**config.mk**
```make
export PLATFORM = ihp-sg13g2
export DESIGN_NAME = instr_queue
export DESIGN_NICKNAME = d
export VERILOG_FILES = /design/src/rtl/riscp_pkg.sv /design/src/rtl/iq_storage.sv /design/src/rtl/instr_queue.sv
export SDC_FILE = /design/constraint.sdc
export NUM_CORES = 1
export LEC_CHECK = 0
export ABC_AREA = 1
export BUFFER_PORTS_ARGS = -buffer_cell sg13g2_buf_2
export CAP_MARGIN = 20
export CORE_MARGIN = 24
export CORE_UTILIZATION = 45
export CTS_CLUSTER_SIZE = 7
export DETAILED_ROUTE_END_ITERATION = 12
export PLACE_DENSITY = 0.65
export SLEW_MARGIN = 15
export SYNTH_ARGS = -nofsm -noshare
export SYNTH_HDL_FRONTEND = slang
export SYNTH_SLANG_ARGS = --single-unit
```
**constraint.sdc**
```tcl
create_clock -name clk -period 3.2 [get_ports clk]
set_input_delay 0.64 -clock clk [delete_from_list [all_inputs] [get_ports clk]]
set_output_delay 0.64 -clock clk [all_outputs]
set_load 0.02 [all_outputs]
```
**src/rtl/riscp_pkg.sv**
```systemverilog
// Shared fetch/decode types for the riscp pipeline: default instruction/PC widths
// and the packed instruction-queue entry.
package riscp_pkg;

    localparam int RISCP_INSTR_WIDTH = 16;
    localparam int RISCP_PC_WIDTH    = 16;

    typedef struct packed {
        logic [RISCP_PC_WIDTH-1:0]    pc;
        logic [RISCP_INSTR_WIDTH-1:0] instr;
    } iq_entry_t;

endpackage

```
**src/rtl/iq_storage.sv**
```systemverilog
// DEPTH x WIDTH register array for the instruction queue: one write port and one
// asynchronous read port. The array is not reset.
module iq_storage #(
    parameter int DEPTH = 4,
    parameter int WIDTH = 32,
    parameter int ADDR  = $clog2(DEPTH)
) (
    input  logic             clk,
    input  logic             we,
    input  logic [ADDR-1:0]  waddr,
    input  logic [WIDTH-1:0] wdata,
    input  logic [ADDR-1:0]  raddr,
    output logic [WIDTH-1:0] rdata
);

    logic [WIDTH-1:0] mem_r [DEPTH];

    // Write port: capture the entry at the addressed slot.
    always_ff @(posedge clk) begin
        if (we) begin
            mem_r[waddr] <= wdata;
        end
    end

    assign rdata = mem_r[raddr];

endmodule

```
**src/rtl/instr_queue.sv**
```systemverilog
// DEPTH-entry circular instruction queue with PC tags between fetch and decode.
// Define IQ_BYPASS_EN for the zero-latency empty-queue bypass.
module instr_queue
    import riscp_pkg::*;
#(
    parameter int INSTR_WIDTH = RISCP_INSTR_WIDTH,
    parameter int PC_WIDTH    = RISCP_PC_WIDTH,
    parameter int DEPTH       = 4,
    parameter int CNT_WIDTH   = $clog2(DEPTH) + 1
) (
    input  logic                   clk,
    input  logic                   rst,
    input  logic                   flush,
    input  logic                   in_valid,
    output logic                   in_ready,
    input  logic [INSTR_WIDTH-1:0] in_instr,
    input  logic [PC_WIDTH-1:0]    in_pc,
    output logic                   out_valid,
    input  logic                   out_ready,
    output logic [INSTR_WIDTH-1:0] out_instr,
    output logic [PC_WIDTH-1:0]    out_pc,
    output logic [CNT_WIDTH-1:0]   count
);

    localparam int ADDR    = $clog2(DEPTH);
    localparam int ENTRY_W = PC_WIDTH + INSTR_WIDTH;
    localparam logic [CNT_WIDTH-1:0] FULL_CNT = CNT_WIDTH'(DEPTH);
    localparam logic [CNT_WIDTH-1:0] ZERO_CNT = {CNT_WIDTH{1'b0}};
    localparam logic [CNT_WIDTH-1:0] ONE_CNT  = CNT_WIDTH'(1);
    localparam logic [ADDR-1:0]      ONE_PTR  = ADDR'(1);

    logic [ADDR-1:0]      wr_ptr_r;
    logic [ADDR-1:0]      rd_ptr_r;
    logic [CNT_WIDTH-1:0] count_r;

    logic                   in_ready_s;
    logic                   out_valid_s;
    logic                   bypass_s;
    logic                   push_s;
    logic                   pop_s;
    logic                   we_s;
    logic [ENTRY_W-1:0]     rdata_s;
    logic [INSTR_WIDTH-1:0] out_instr_s;
    logic [PC_WIDTH-1:0]    out_pc_s;

    iq_storage #(
        .DEPTH (DEPTH),
        .WIDTH (ENTRY_W),
        .ADDR  (ADDR)
    ) u_storage (
        .clk   (clk),
        .we    (we_s),
        .waddr (wr_ptr_r),
        .wdata ({in_pc, in_instr}),
        .raddr (rd_ptr_r),
        .rdata (rdata_s)
    );

    // Handshake decode; a full queue refuses pushes even when a pop happens.
    always_comb begin
        in_ready_s = (count_r != FULL_CNT);
`ifdef IQ_BYPASS_EN
        bypass_s   = (count_r == ZERO_CNT) && in_valid && !flush;
`else
        bypass_s   = 1'b0;
`endif
        out_valid_s = (count_r != ZERO_CNT) || bypass_s;
        push_s      = in_valid && in_ready_s;
        pop_s       = out_ready && (count_r != ZERO_CNT);
        // A bypassed instruction taken by decode this cycle is never stored.
        we_s        = push_s && !(bypass_s && out_ready) && !flush;
    end

    // Head presentation; outputs are zero whenever nothing is valid.
    always_comb begin
        out_instr_s = {INSTR_WIDTH{1'b0}};
        out_pc_s    = {PC_WIDTH{1'b0}};
        if (bypass_s) begin
            out_instr_s = in_instr;
            out_pc_s    = in_pc;
        end else if (count_r != ZERO_CNT) begin
            out_instr_s = rdata_s[INSTR_WIDTH-1:0];
            out_pc_s    = rdata_s[ENTRY_W-1:INSTR_WIDTH];
        end else begin
            out_instr_s = {INSTR_WIDTH{1'b0}};
            out_pc_s    = {PC_WIDTH{1'b0}};
        end
    end

    // Pointer and occupancy state; flush wins over any same-cycle push or pop.
    always_ff @(posedge clk or negedge rst) begin
        if (!rst) begin
            wr_ptr_r <= {ADDR{1'b0}};
            rd_ptr_r <= {ADDR{1'b0}};
            count_r  <= ZERO_CNT;
        end else if (flush) begin
            wr_ptr_r <= {ADDR{1'b0}};
            rd_ptr_r <= {ADDR{1'b0}};
            count_r  <= ZERO_CNT;
        end else begin
            if (we_s) begin
                wr_ptr_r <= wr_ptr_r + ONE_PTR;
            end
            if (pop_s) begin
                rd_ptr_r <= rd_ptr_r + ONE_PTR;
            end
            if (we_s && !pop_s) begin
                count_r <= count_r + ONE_CNT;
            end else if (pop_s && !we_s) begin
                count_r <= count_r - ONE_CNT;
            end else begin
                count_r <= count_r;
            end
        end
    end

    assign in_ready  = in_ready_s;
    assign out_valid = out_valid_s;
    assign out_instr = out_instr_s;
    assign out_pc    = out_pc_s;
    assign count     = count_r;

endmodule

```
Word-level counts from Yosys, hierarchy flattened
Memory sizes are Yosys's and may differ from the RTL's.
Index checks and enable logic that the tools add are counted.
{"block": "word_totals", "regBits": 7, "mem_bits_rw": 128, "mem_count": 1}
{"memory": "u_storage.mem_r", "depth": 4, "word_bits": 32, "rd": 1, "rd_clocked_by_memory_dff": 0, "write_ports": 1, "line_no": "iq_storage.sv:16", "text": "logic [WIDTH-1:0] mem_r [DEPTH];"}
{"block": "classes", "addsub": 4, "n_eq_ne": 1, "mux": 11, "n_reduce_logical": 12}
{"cell": "$mux 16", "count": 2}
{"cell": "$mux 3", "count": 3}
{"cell": "$mux 2", "count": 4}
{"cell": "$reduce_bool 3->1", "count": 2}
{"cell": "$logic_and 1x1->1", "count": 5}
{"cell": "$add 2x1->2 const B", "count": 2}
{"cell": "$reduce_bool 2->1", "count": 2}
{"cell": "$add 3x1->3 const B", "count": 1}
{"cell": "$logic_not 1->1", "count": 3}
{"cell": "$ne 3x3->1 const B", "count": 1}
{"cell": "$sub 3x1->3 const B", "count": 1}
{"cell": "$mux 1", "count": 2}

Logic depth before layout (Yosys ltp)
Gate-level depths: netlist (run 1).
{"block": "depth", "word_depth": 8, "ltp_mapped": 10, "ltp_nobuf": 10}

Hierarchy
Synthesis (run 1) repeated with hierarchy kept, for this count alone.
{"block": "hier_totals", "cells_unflattened": 960, "hier_area_um2": 13809.4}
{"mod": "iq_storage", "instances": 1, "cells_each": 870, "area_per_inst_um2": 12757.0}
{"mod": "instr_queue", "instances": 1, "cells_each": 90, "area_per_inst_um2": 1052.4}

Worst setup path after synthesis (run 1)
No wires, ideal clock.
{"block": "synth_path", "kind": "flip-flop to output port", "from": "register count_r[0], in the netlist count[0]", "to": "output out_instr[0]", "t_arrival_ns": 0.892, "required_ns": 2.560, "setup_slack_ns": 1.668, "stages_incl_launch_ff": 6, "n_path_buf": 1, "cell_sequence": "dfrbpq_1 > nor2_2 > nand2_1 > inv_1 > buf_1 > a21oi_1"}
{"block": "synth_via", "elab_chain_cells": 2}
{"element": "start, declared", "line_no": "instr_queue.sv:34", "text": "logic [CNT_WIDTH-1:0] count_r;"}
{"element": "start signal, assigned", "line_no": "instr_queue.sv:108", "text": "count_r <= count_r + ONE_CNT;"}
{"element": "start signal, assigned", "line_no": "instr_queue.sv:110", "text": "count_r <= count_r - ONE_CNT;"}
{"element": "start signal, assigned", "line_no": "instr_queue.sv:112", "text": "count_r <= count_r;"}
{"element": "$reduce_bool 3->1"}
{"element": "via out_valid", "line_no": "instr_queue.sv:18", "text": "output logic out_valid,"}
{"element": "$mux 16", "line_no": "instr_queue.sv:81", "text": "end else if (count_r != ZERO_CNT) begin"}
{"element": "end, declared", "line_no": "instr_queue.sv:20", "text": "output logic [INSTR_WIDTH-1:0] out_instr,"}
The timed path passes the listed nets, and every way through them passes these cells.

Worst setup path after layout (run 1)
{"block": "layout_path", "from": "register rd_ptr_r[0]", "to": "output out_instr[13]"}
{"block": "layout_via", "elab_chain_cells": 2}
{"element": "start, declared", "line_no": "instr_queue.sv:33", "text": "logic [ADDR-1:0] rd_ptr_r;"}
{"element": "start signal, assigned", "line_no": "instr_queue.sv:94", "text": "rd_ptr_r <= {ADDR{1'b0}};"}
{"element": "start signal, assigned", "line_no": "instr_queue.sv:98", "text": "rd_ptr_r <= {ADDR{1'b0}};"}
{"element": "start signal, assigned", "line_no": "instr_queue.sv:105", "text": "rd_ptr_r <= rd_ptr_r + ONE_PTR;"}
{"element": "$mem_v2 4x32"}
{"element": "$mux 16", "line_no": "instr_queue.sv:81"}
No other way between the ends.

==> results.json, run 1 <==
{
  "outcome": "finished, violations left",
  "violations": "max-fanout violations",
  "critPathKind": "reg -> out",
  "nWellTaps": 0,
  "slew_violations": 0,
  "layout_min_cycle_time_ps": 2358,
  "slowest_delay_ps": 250,
  "drt_iter0_drc": 226,
  "nNetsFinal": 1061,
  "ys_ff_latch": 135,
  "cpLargestDelayFamily": "buffers and inverters",
  "avgSynthCellArea_um2": 16.38,
  "yosys_warnings": 1,
  "clk_latency_ps": 380,
  "cts_made_buffers": 49,
  "hold_depth": 2,
  "power.internal_mw": 5.406,
  "min_path_type": "reg -> reg",
  "final_antenna_net_count": 0,
  "slowest_stage": "dfrbpq_1",
  "drive_above_1_share": 0.1302,
  "grt_usage": 0.06804,
  "slew_headroom": 0.8583,
  "io_buffers": 73,
  "worst_pin_slew_ps": 355.2,
  "stdcell_count": 1029,
  "wl_um": 22230,
  "hold_viol_final": 0,
  "most-common-layout-cells": "o21ai_1, nand2_1, dfrbpq_1, tiehi, inv_1",
  "final.period_utilization": 0.7367,
  "antenna_found_initial": 0,
  "power_frac_seq": 0.490,
  "yosys.area.top_type_share": 0.5376,
  "ys_seq_area_frac": 0.5376,
  "fin_util": 0.5550,
  "drv_fanout": 1,
  "viasPerCell": 5.192,
  "dr.pass1.iters": 4,
  "p_leak_nw": 829.6,
  "reg2reg_setup_slack_ps": 1540,
  "layout_commonest_cell": "o21ai_1",
  "grt_pass1_vias": 5652,
  "dp_cells": 973,
  "swShare": 0.2477,
  "required_ps": 2560,
  "route.detailed.drc": 0,
  "grt_max_degree": 17,
  "p_per_area_nw_per_um2": 482.5,
  "clk_pin_slew_ps": 20,
  "tns_ps": 0,
  "p_comb_frac": 0.217,
  "synthesis.area_um2": 12300,
  "peakVddDrop_uv": 11320,
  "grt_pass1_wl_um": 35680,
  "worstPathCellList": "inv_2, buf_1, buf_1, buf_1, a21oi_1, o21ai_1, a21oi_1, buf_2",
  "worstSetupStartpointType": "flip-flop",
  "critPathMaxFanout": 8,
  "ctsHoldBuffers": 0,
  "num_rows": 43,
  "worst_r2r_path_depth": 9,
  "wl_metal3_um": 9672,
  "cts_num_sinks": 135,
  "ctsResizeCount": 0,
  "skew_ps": 12.02,
  "cp.depth": 8,
  "crit_top_cell": "buf_1",
  "cts_tree": "done",
  "final-setup-viol-count": 0,
  "metal2_length_um": 12350,
  "gp_congestion": 0.4964,
  "post-cts-setup-buffers": 0,
  "clockPowerShare": 0.293,
  "final_cell_area_um2": 14890,
  "clk_path_buf_depth": 3,
  "synth_top_area_cell": "dfrbpq_1",
  "maxCapViolations": 0,
  "ys_types": 22,
  "gr-total-overflow": 0,
  "path_buf_inv": 5,
  "ios": 74,
  "die_w_um": 213.3,
  "core_area_um2": 26840,
  "synthTopCellsByArea": "dfrbpq_1, o21ai_1, nand2_1",
  "cp-end-kind": "output pin",
  "area_growth_pct": 21.08,
  "wl_metal4_um": 202,
  "power_mw": 7.187,
  "die_y_um": 213.3,
  "power.switching_mw": 1.780,
  "wl_per_cell_um": 21.60,
  "htreeDepth": 5,
  "timing.fmax_ghz": 0.4242,
  "rsz0062_at_grt": "false",
  "place_hpwl_um": 16860,
  "vias": 5343,
  "cp_data_arrival_time_ps": 1720,
  "antenna_cells": 0,
  "cts_root_buffer": "buf_8",
  "dpl_cell_area_um2": 13350,
  "synthCells": 751,
  "initial_core_util": 0.4584,
  "die-area_um2": 45510
}
## cell usage after synthesis
cell type  instances
xor2_1             1
buf_4              6
nand2_1          139
inv_1             71
nor2_1             1
inv_4              1
nor2b_1            1
buf_16            12
nor3_1             2
inv_2              3
nand2_2            3
buf_1             22
nand4_1            1
a21oi_1           68
dfrbpq_1         135
buf_8             12
nand3_1           41
o21ai_1          164
nor2_2             1
nand2b_1          64
tiehi              1
buf_2              2
## flip-flops by register name (all words and copies together) (netlist names)
name             count
u_storage.mem_r    128
count                3
rd_ptr_r             2
wr_ptr_r             2
## kinds of logic (layout without fill, tap and decap cells)
family | count (synthesis) | count (layout) | share of synthesized area
simple gates | 253 | 253 | 0.1667
other cells | 1 | 128 | 0.0005900
buf+inv | 129 | 280 | 0.1229
xor+xnor | 1 | 1 | 0.001180
flops | 135 | 135 | 0.5376
compound gates | 232 | 232 | 0.1711
## layer usage
layer,up-vias,GRT usage,share of wire
Metal1,2982,-,-
Metal2,2316,0.1696,0.56
Metal3,43,0.1091,0.44
Metal4,2,0,0.0091
Metal5,-,0,0.000090
## tightest hold or removal path, cell delays in order, from the launching register on
cell and delay [ps]:
dfrbpq_1 170, nand2_1 40, o21ai_1 40
## through the flow
step,worst slack [ps],hold WS (ps)
after floorplan,1668,264.0
after global placement,1114,274.8
after detailed placement,1092,278.9
after CTS,782.6,286.8
after global routing,650.3,297.7
final,842.4,284.8
## final timing paths
path,from,endpoint
max reg2reg,count[0]$_DFFE_PN0P_,u_storage.mem_r[0][10]$_DFFE_PP_
max,rd_ptr_r[0]$_DFFE_PN0P_,out_instr[13]
min,u_storage.mem_r[1][9]$_DFFE_PP_,u_storage.mem_r[1][9]$_DFFE_PP_
min reg2reg,u_storage.mem_r[1][9]$_DFFE_PP_,u_storage.mem_r[1][9]$_DFFE_PP_
max in group asynchronous,rst,wr_ptr_r[0]$_DFFE_PN0P_
min in group asynchronous,rst,wr_ptr_r[1]$_DFFE_PN0P_
## power groups by stage
stage          Combinational, mW  Sequential [mW]  Clock, mW
2_1_floorplan               1.13             3.46          0
3_3_place_gp                1.55             3.54          0
3_5_place_dp                1.58             3.55          0
4_1_cts                     1.59             3.53       2.13
5_1_grt                     1.77             3.58       2.22
6_report                    1.56             3.52       2.10
## final cells by class
cell class | instances | area, um2
Fill cell | 1527 | 11940
Multi-Input combinational cell | 486 | 4169
Inverter | 75 | 419.1
Clock inverter | 7 | 38.10
Sequential cell | 135 | 6613
Tie cell | 128 | 929.0
Timing Repair Buffer | 149 | 1221
Clock buffer | 49 | 1504
Note: power is estimated with default switching activity, not from simulation.
==> run 2: changes to the inputs <==
PLACE_DENSITY = 0.68   (was 0.65)
clock period = 1.9 ns   (was 3.2 ns; I/O delays follow)
==> results.json, run 2 (synthesis results as in run 1) <==
{
  "outcome": "finished, violations left",
  "violations": "max-fanout violations",
  "timing.fmax_ghz": 0.5664,
  "place_hpwl_um": 16860,
  "reg2reg_setup_slack_ps": 420,
  "clk_latency_ps": 370,
  "cp_data_arrival_time_ps": 1390,
  "cts_root_buffer": "buf_8",
  "grt_pass1_vias": 5659,
  "worst_r2r_path_depth": 8,
  "antenna_found_initial": 0,
  "die_w_um": 213.3,
  "critPathKind": "reg -> out",
  "dp_cells": 981,
  "num_rows": 43,
  "die_y_um": 213.3,
  "cts_tree": "done",
  "p_per_area_nw_per_um2": 812.1,
  "critPathMaxFanout": 8,
  "skew_ps": 4.015,
  "largest_register_ffs": 128,
  "vias": 5450,
  "dr.pass1.iters": 6,
  "p_leak_nw": 823.0,
  "wl_per_cell_um": 21.82,
  "cp-end-kind": "output pin",
  "wl_um": 22630,
  "nWellTaps": 0,
  "ctsHoldBuffers": 0,
  "most-common-layout-cells": "o21ai_1, nand2_1, dfrbpq_1, tiehi, buf_2",
  "ios": 74,
  "clk_path_buf_depth": 3,
  "antenna_cells": 0,
  "hold_start": "flush",
  "cts_made_buffers": 49,
  "required_ps": 1520,
  "final_cell_area_um2": 15020,
  "cpLargestDelayFamily": "buffers and inverters",
  "hold_depth": 2,
  "viasPerCell": 5.256,
  "slowest_stage": "dfrbpq_2",
  "slew_violations": 0,
  "path_buf_inv": 4,
  "final_antenna_net_count": 0,
  "worst_pin_slew_ps": 306.6,
  "slowest_delay_ps": 230,
  "grt_pass1_wl_um": 35920,
  "dpl_cell_area_um2": 13440,
  "initial_core_util": 0.4584,
  "holdPathEnd": "rd_ptr_r[1]$_DFFE_PN0P_",
  "r2r-start": "count[0]$_DFFE_PN0P_",
  "nNetsFinal": 1069,
  "layout_commonest_cell": "o21ai_1",
  "maxCapViolations": 0,
  "grt_usage": 0.06828,
  "r2r_end": "u_storage.mem_r[1][12]$_DFFE_PP_",
  "cts_num_sinks": 135,
  "layout_min_cycle_time_ps": 1766,
  "stdcell_count": 1037,
  "drt_iter0_drc": 259,
  "whs_ps": 147.8,
  "die-area_um2": 45510,
  "area_growth_pct": 22.12,
  "worstSetupStartpointType": "flip-flop",
  "crit_top_cell": "buf_2",
  "tns_ps": 0,
  "worst_slack_ps": 134.4,
  "clk_pin_slew_ps": 30,
  "worstPathCellList": "inv_2, buf_1, buf_2, nand2b_1, nand3_1, a21oi_1, buf_2",
  "hold_viol_final": 0,
  "pre_cts_ws_ps": 231.0,
  "io_buffers": 73,
  "gr-total-overflow": 0,
  "slew_headroom": 0.8777,
  "grt_max_degree": 17,
  "route.detailed.drc": 0,
  "drive_above_1_share": 0.1504,
  "drv_fanout": 1,
  "peakVddDrop_uv": 18840,
  "min_path_type": "in -> reg",
  "gp_congestion": 0.5029,
  "final-setup-viol-count": 0,
  "rsz0062_at_grt": "false",
  "htreeDepth": 5,
  "final.period_utilization": 0.9293,
  "max_flop_register": "u_storage.mem_r",
  "core_area_um2": 26840
}
==> run 2: area by class of cell <==
cell class              count  area [um2]
tie cells                 128       929.0
flip-flops and latches    135        6615
repair buffers            157        1337
fillers                  1526       11820
multi-input cells         486        4173
clock buffers              49        1504
inverters                  75       426.4
clock inverters             7       38.10
==> run 2: repair_timing <==
item                       4_1_cts  5_1_grt
gates cloned                     0        0
resized for setup                4       15
setup buffers                    0        0
setup endpoints to repair       25       28
==> run 2: power by group <==
part	switching, mW	internal (mW)
registers	0.394	5.53
logic	1.59	1.13
clock network	1.05	2.50
==> run 2: worst max path at each step <==
stage | startpoint | endpoint | slack (ps) | depth (start not counted)
floorplan | count[0]$_DFFE_PN0P_ | out_instr[0] | 630 | 5
global placement | flush | u_storage.mem_r[1][17]$_DFFE_PP_ | 310 | 8
detailed placement | flush | u_storage.mem_r[1][12]$_DFFE_PP_ | 230 | 8
CTS | rd_ptr_r[1]$_DFFE_PN0P_ | out_pc[0] | 20 | 6
global route | rd_ptr_r[0]$_DFFE_PN0P_ | out_pc[9] | 10 | 7
finish | rd_ptr_r[0]$_DFFE_PN0P_ | out_instr[8] | 130 | 7
==> run 2: metrics by stage <==
stage          power [mW]  utilization
6_report            12.20       0.5598
2_1_floorplan       7.731            -
3_5_place_dp        8.670       0.5009
3_3_place_gp        8.607       0.5009
5_1_grt             12.84       0.5598
4_1_cts             12.26       0.5586
==> run 2: layer usage <==
metal | share of wire | global-route usage | wire [um]
Metal2 | 0.56 | 0.1699 | 12680
Metal3 | 0.43 | 0.1095 | 9731
Metal4 | 0.0098 | 0.0002933 | 222
Metal5 | 0 | 0 | 0
==> run 3: changes to the inputs <==
REMOVE_ABC_BUFFERS = 1   (was default)
SLEW_MARGIN = 40   (was 15)
==> results.json, run 3 (synthesis results as in run 1) <==
{
  "outcome": "finished, violations left",
  "violations": "max-fanout violations",
  "clk_latency_ps": 370,
  "drv_fanout": 1,
  "critPathCapture": "out_instr[15]",
  "worstSetupStartpointType": "flip-flop",
  "skew_ps": 10.31,
  "gr-usage-metal2": 0.1714,
  "power_mw": 12.14,
  "nNetsFinal": 1075,
  "antenna_found_initial": 0,
  "htreeDepth": 5,
  "cp-startpoint": "rd_ptr_r[1]$_DFFE_PN0P_",
  "cts_made_buffers": 49,
  "most-common-layout-cells": "o21ai_1, nand2_1, dfrbpq_1, tiehi, buf_2",
  "area_growth_pct": 22.55,
  "reg2reg_setup_slack_ps": 490,
  "post-cts-setup-buffers": 0,
  "p_per_area_nw_per_um2": 805.2,
  "dpl_cell_area_um2": 13500,
  "metal3_usage": 0.1052,
  "num_rows": 43,
  "slew_violations": 0,
  "layout_commonest_cell": "o21ai_1",
  "dp_cells": 987,
  "core_area_um2": 26840,
  "grt_util_metal4": 0,
  "slew_headroom": 0.9006,
  "maxCapViolations": 0,
  "hold_viol_final": 0,
  "max_flop_register": "u_storage.mem_r",
  "dr.pass1.iters": 4,
  "r2r_end": "u_storage.mem_r[3][3]$_DFFE_PP_",
  "cts_root_buffer": "buf_8",
  "nWellTaps": 0,
  "clk_path_buf_depth": 3,
  "initial_core_util": 0.4584,
  "min_path_type": "in -> reg",
  "r2r-start": "count[0]$_DFFE_PN0P_",
  "die_w_um": 213.3,
  "grt_usage": 0.06731,
  "stdcell_count": 1043,
  "p_leak_nw": 824.1,
  "place_hpwl_um": 17080,
  "whs_ps": 145.0,
  "gr-max-usage-layer": "Metal2",
  "gr-total-overflow": 0,
  "peakVddDrop_uv": 18110,
  "critPathKind": "reg -> out",
  "route.detailed.drc": 0,
  "pre_cts_ws_ps": 296.3,
  "vias": 5433,
  "final_antenna_net_count": 0,
  "die_y_um": 213.3,
  "required_ps": 1520,
  "worst_pin_slew_ps": 249.3,
  "critPathMaxFanout": 8,
  "fillers": 1503,
  "drt_iter0_drc": 266,
  "wl_per_cell_um": 21.56,
  "grt_pass1_vias": 5540,
  "worst_r2r_path_depth": 9,
  "ios": 74,
  "fin_util": 0.5617,
  "viasPerCell": 5.209,
  "cts_num_sinks": 135,
  "drive_above_1_share": 0.1467,
  "antenna_cells": 0,
  "gp_congestion": 0.4938,
  "io_buffers": 73,
  "final.period_utilization": 0.9156,
  "timing.fmax_ghz": 0.5748,
  "clk_pin_slew_ps": 30,
  "cts_tree": "done",
  "worst_slack_ps": 160.4,
  "tns_ps": 0,
  "wl_um": 22490,
  "grt_max_degree": 17,
  "cp-end-kind": "output pin",
  "final_cell_area_um2": 15080,
  "largest_register_ffs": 128,
  "cp_data_arrival_time_ps": 1360,
  "layout_min_cycle_time_ps": 1740,
  "grt_pass1_wl_um": 35480,
  "ctsHoldBuffers": 0,
  "rsz0062_at_grt": "false",
  "die-area_um2": 45510,
  "final-setup-viol-count": 0
}
[run 3: what timing repair did]
action | CTS | global route
gates resized for setup | 4 | 9
endpoints found under the setup margin | 17 | 25
endpoints found under the hold margin | 0 | 0
[run 3: metal layers]
layer / routed length (um) / share of wire
Metal2: 12530 / 0.56
Metal3: 9425 / 0.42
Metal5: 0 / 0
Metal4: 538 / 0.024
[run 3: worst min path at each step]
stage / from / end / slack (ps) / cells past startpoint
global route: flush / rd_ptr_r[1]$_DFFE_PN0P_ / 110 / 2
global placement: u_storage.mem_r[1][29]$_DFFE_PP_ / u_storage.mem_r[1][29]$_DFFE_PP_ / 270 / 2
detailed placement: u_storage.mem_r[0][19]$_DFFE_PP_ / u_storage.mem_r[0][19]$_DFFE_PP_ / 280 / 2
CTS: flush / rd_ptr_r[1]$_DFFE_PN0P_ / 130 / 2
finish: flush / rd_ptr_r[1]$_DFFE_PN0P_ / 140 / 2
floorplan: rd_ptr_r[1]$_DFFE_PN0P_ / rd_ptr_r[1]$_DFFE_PN0P_ / 260 / 2
[run 3: where the power goes]
group,total (mW),internal [mW],switching [mW]
Sequential,5.92,5.53,0.395
Combinational,2.69,1.12,1.56
Clock,3.53,2.50,1.03
Total,12.1,9.15,2.99
[run 3: cell type report]
| cell class | instances | area (um2) | area share |
|---|---|---|---|
| Multi-Input combinational cell | 486 | 4173 | 0.2768 |
| Inverter | 75 | 430.0 | 0.02852 |
| Tie cell | 128 | 929.0 | 0.06162 |
| Timing Repair Buffer | 163 | 1386 | 0.09195 |
| Clock inverter | 7 | 38.10 | 0.002527 |
| Clock buffer | 49 | 1504 | 0.09977 |
| Sequential cell | 135 | 6615 | 0.4388 |
[run 3: worst max-delay path, stage by stage, from the launching register on]
cell      delay (ps)
dfrbpq_1         190
inv_2             90
buf_8            110
buf_1            130
buf_1            110
a21oi_1           70
o21ai_1           70
a21oi_1          100
buf_2            120
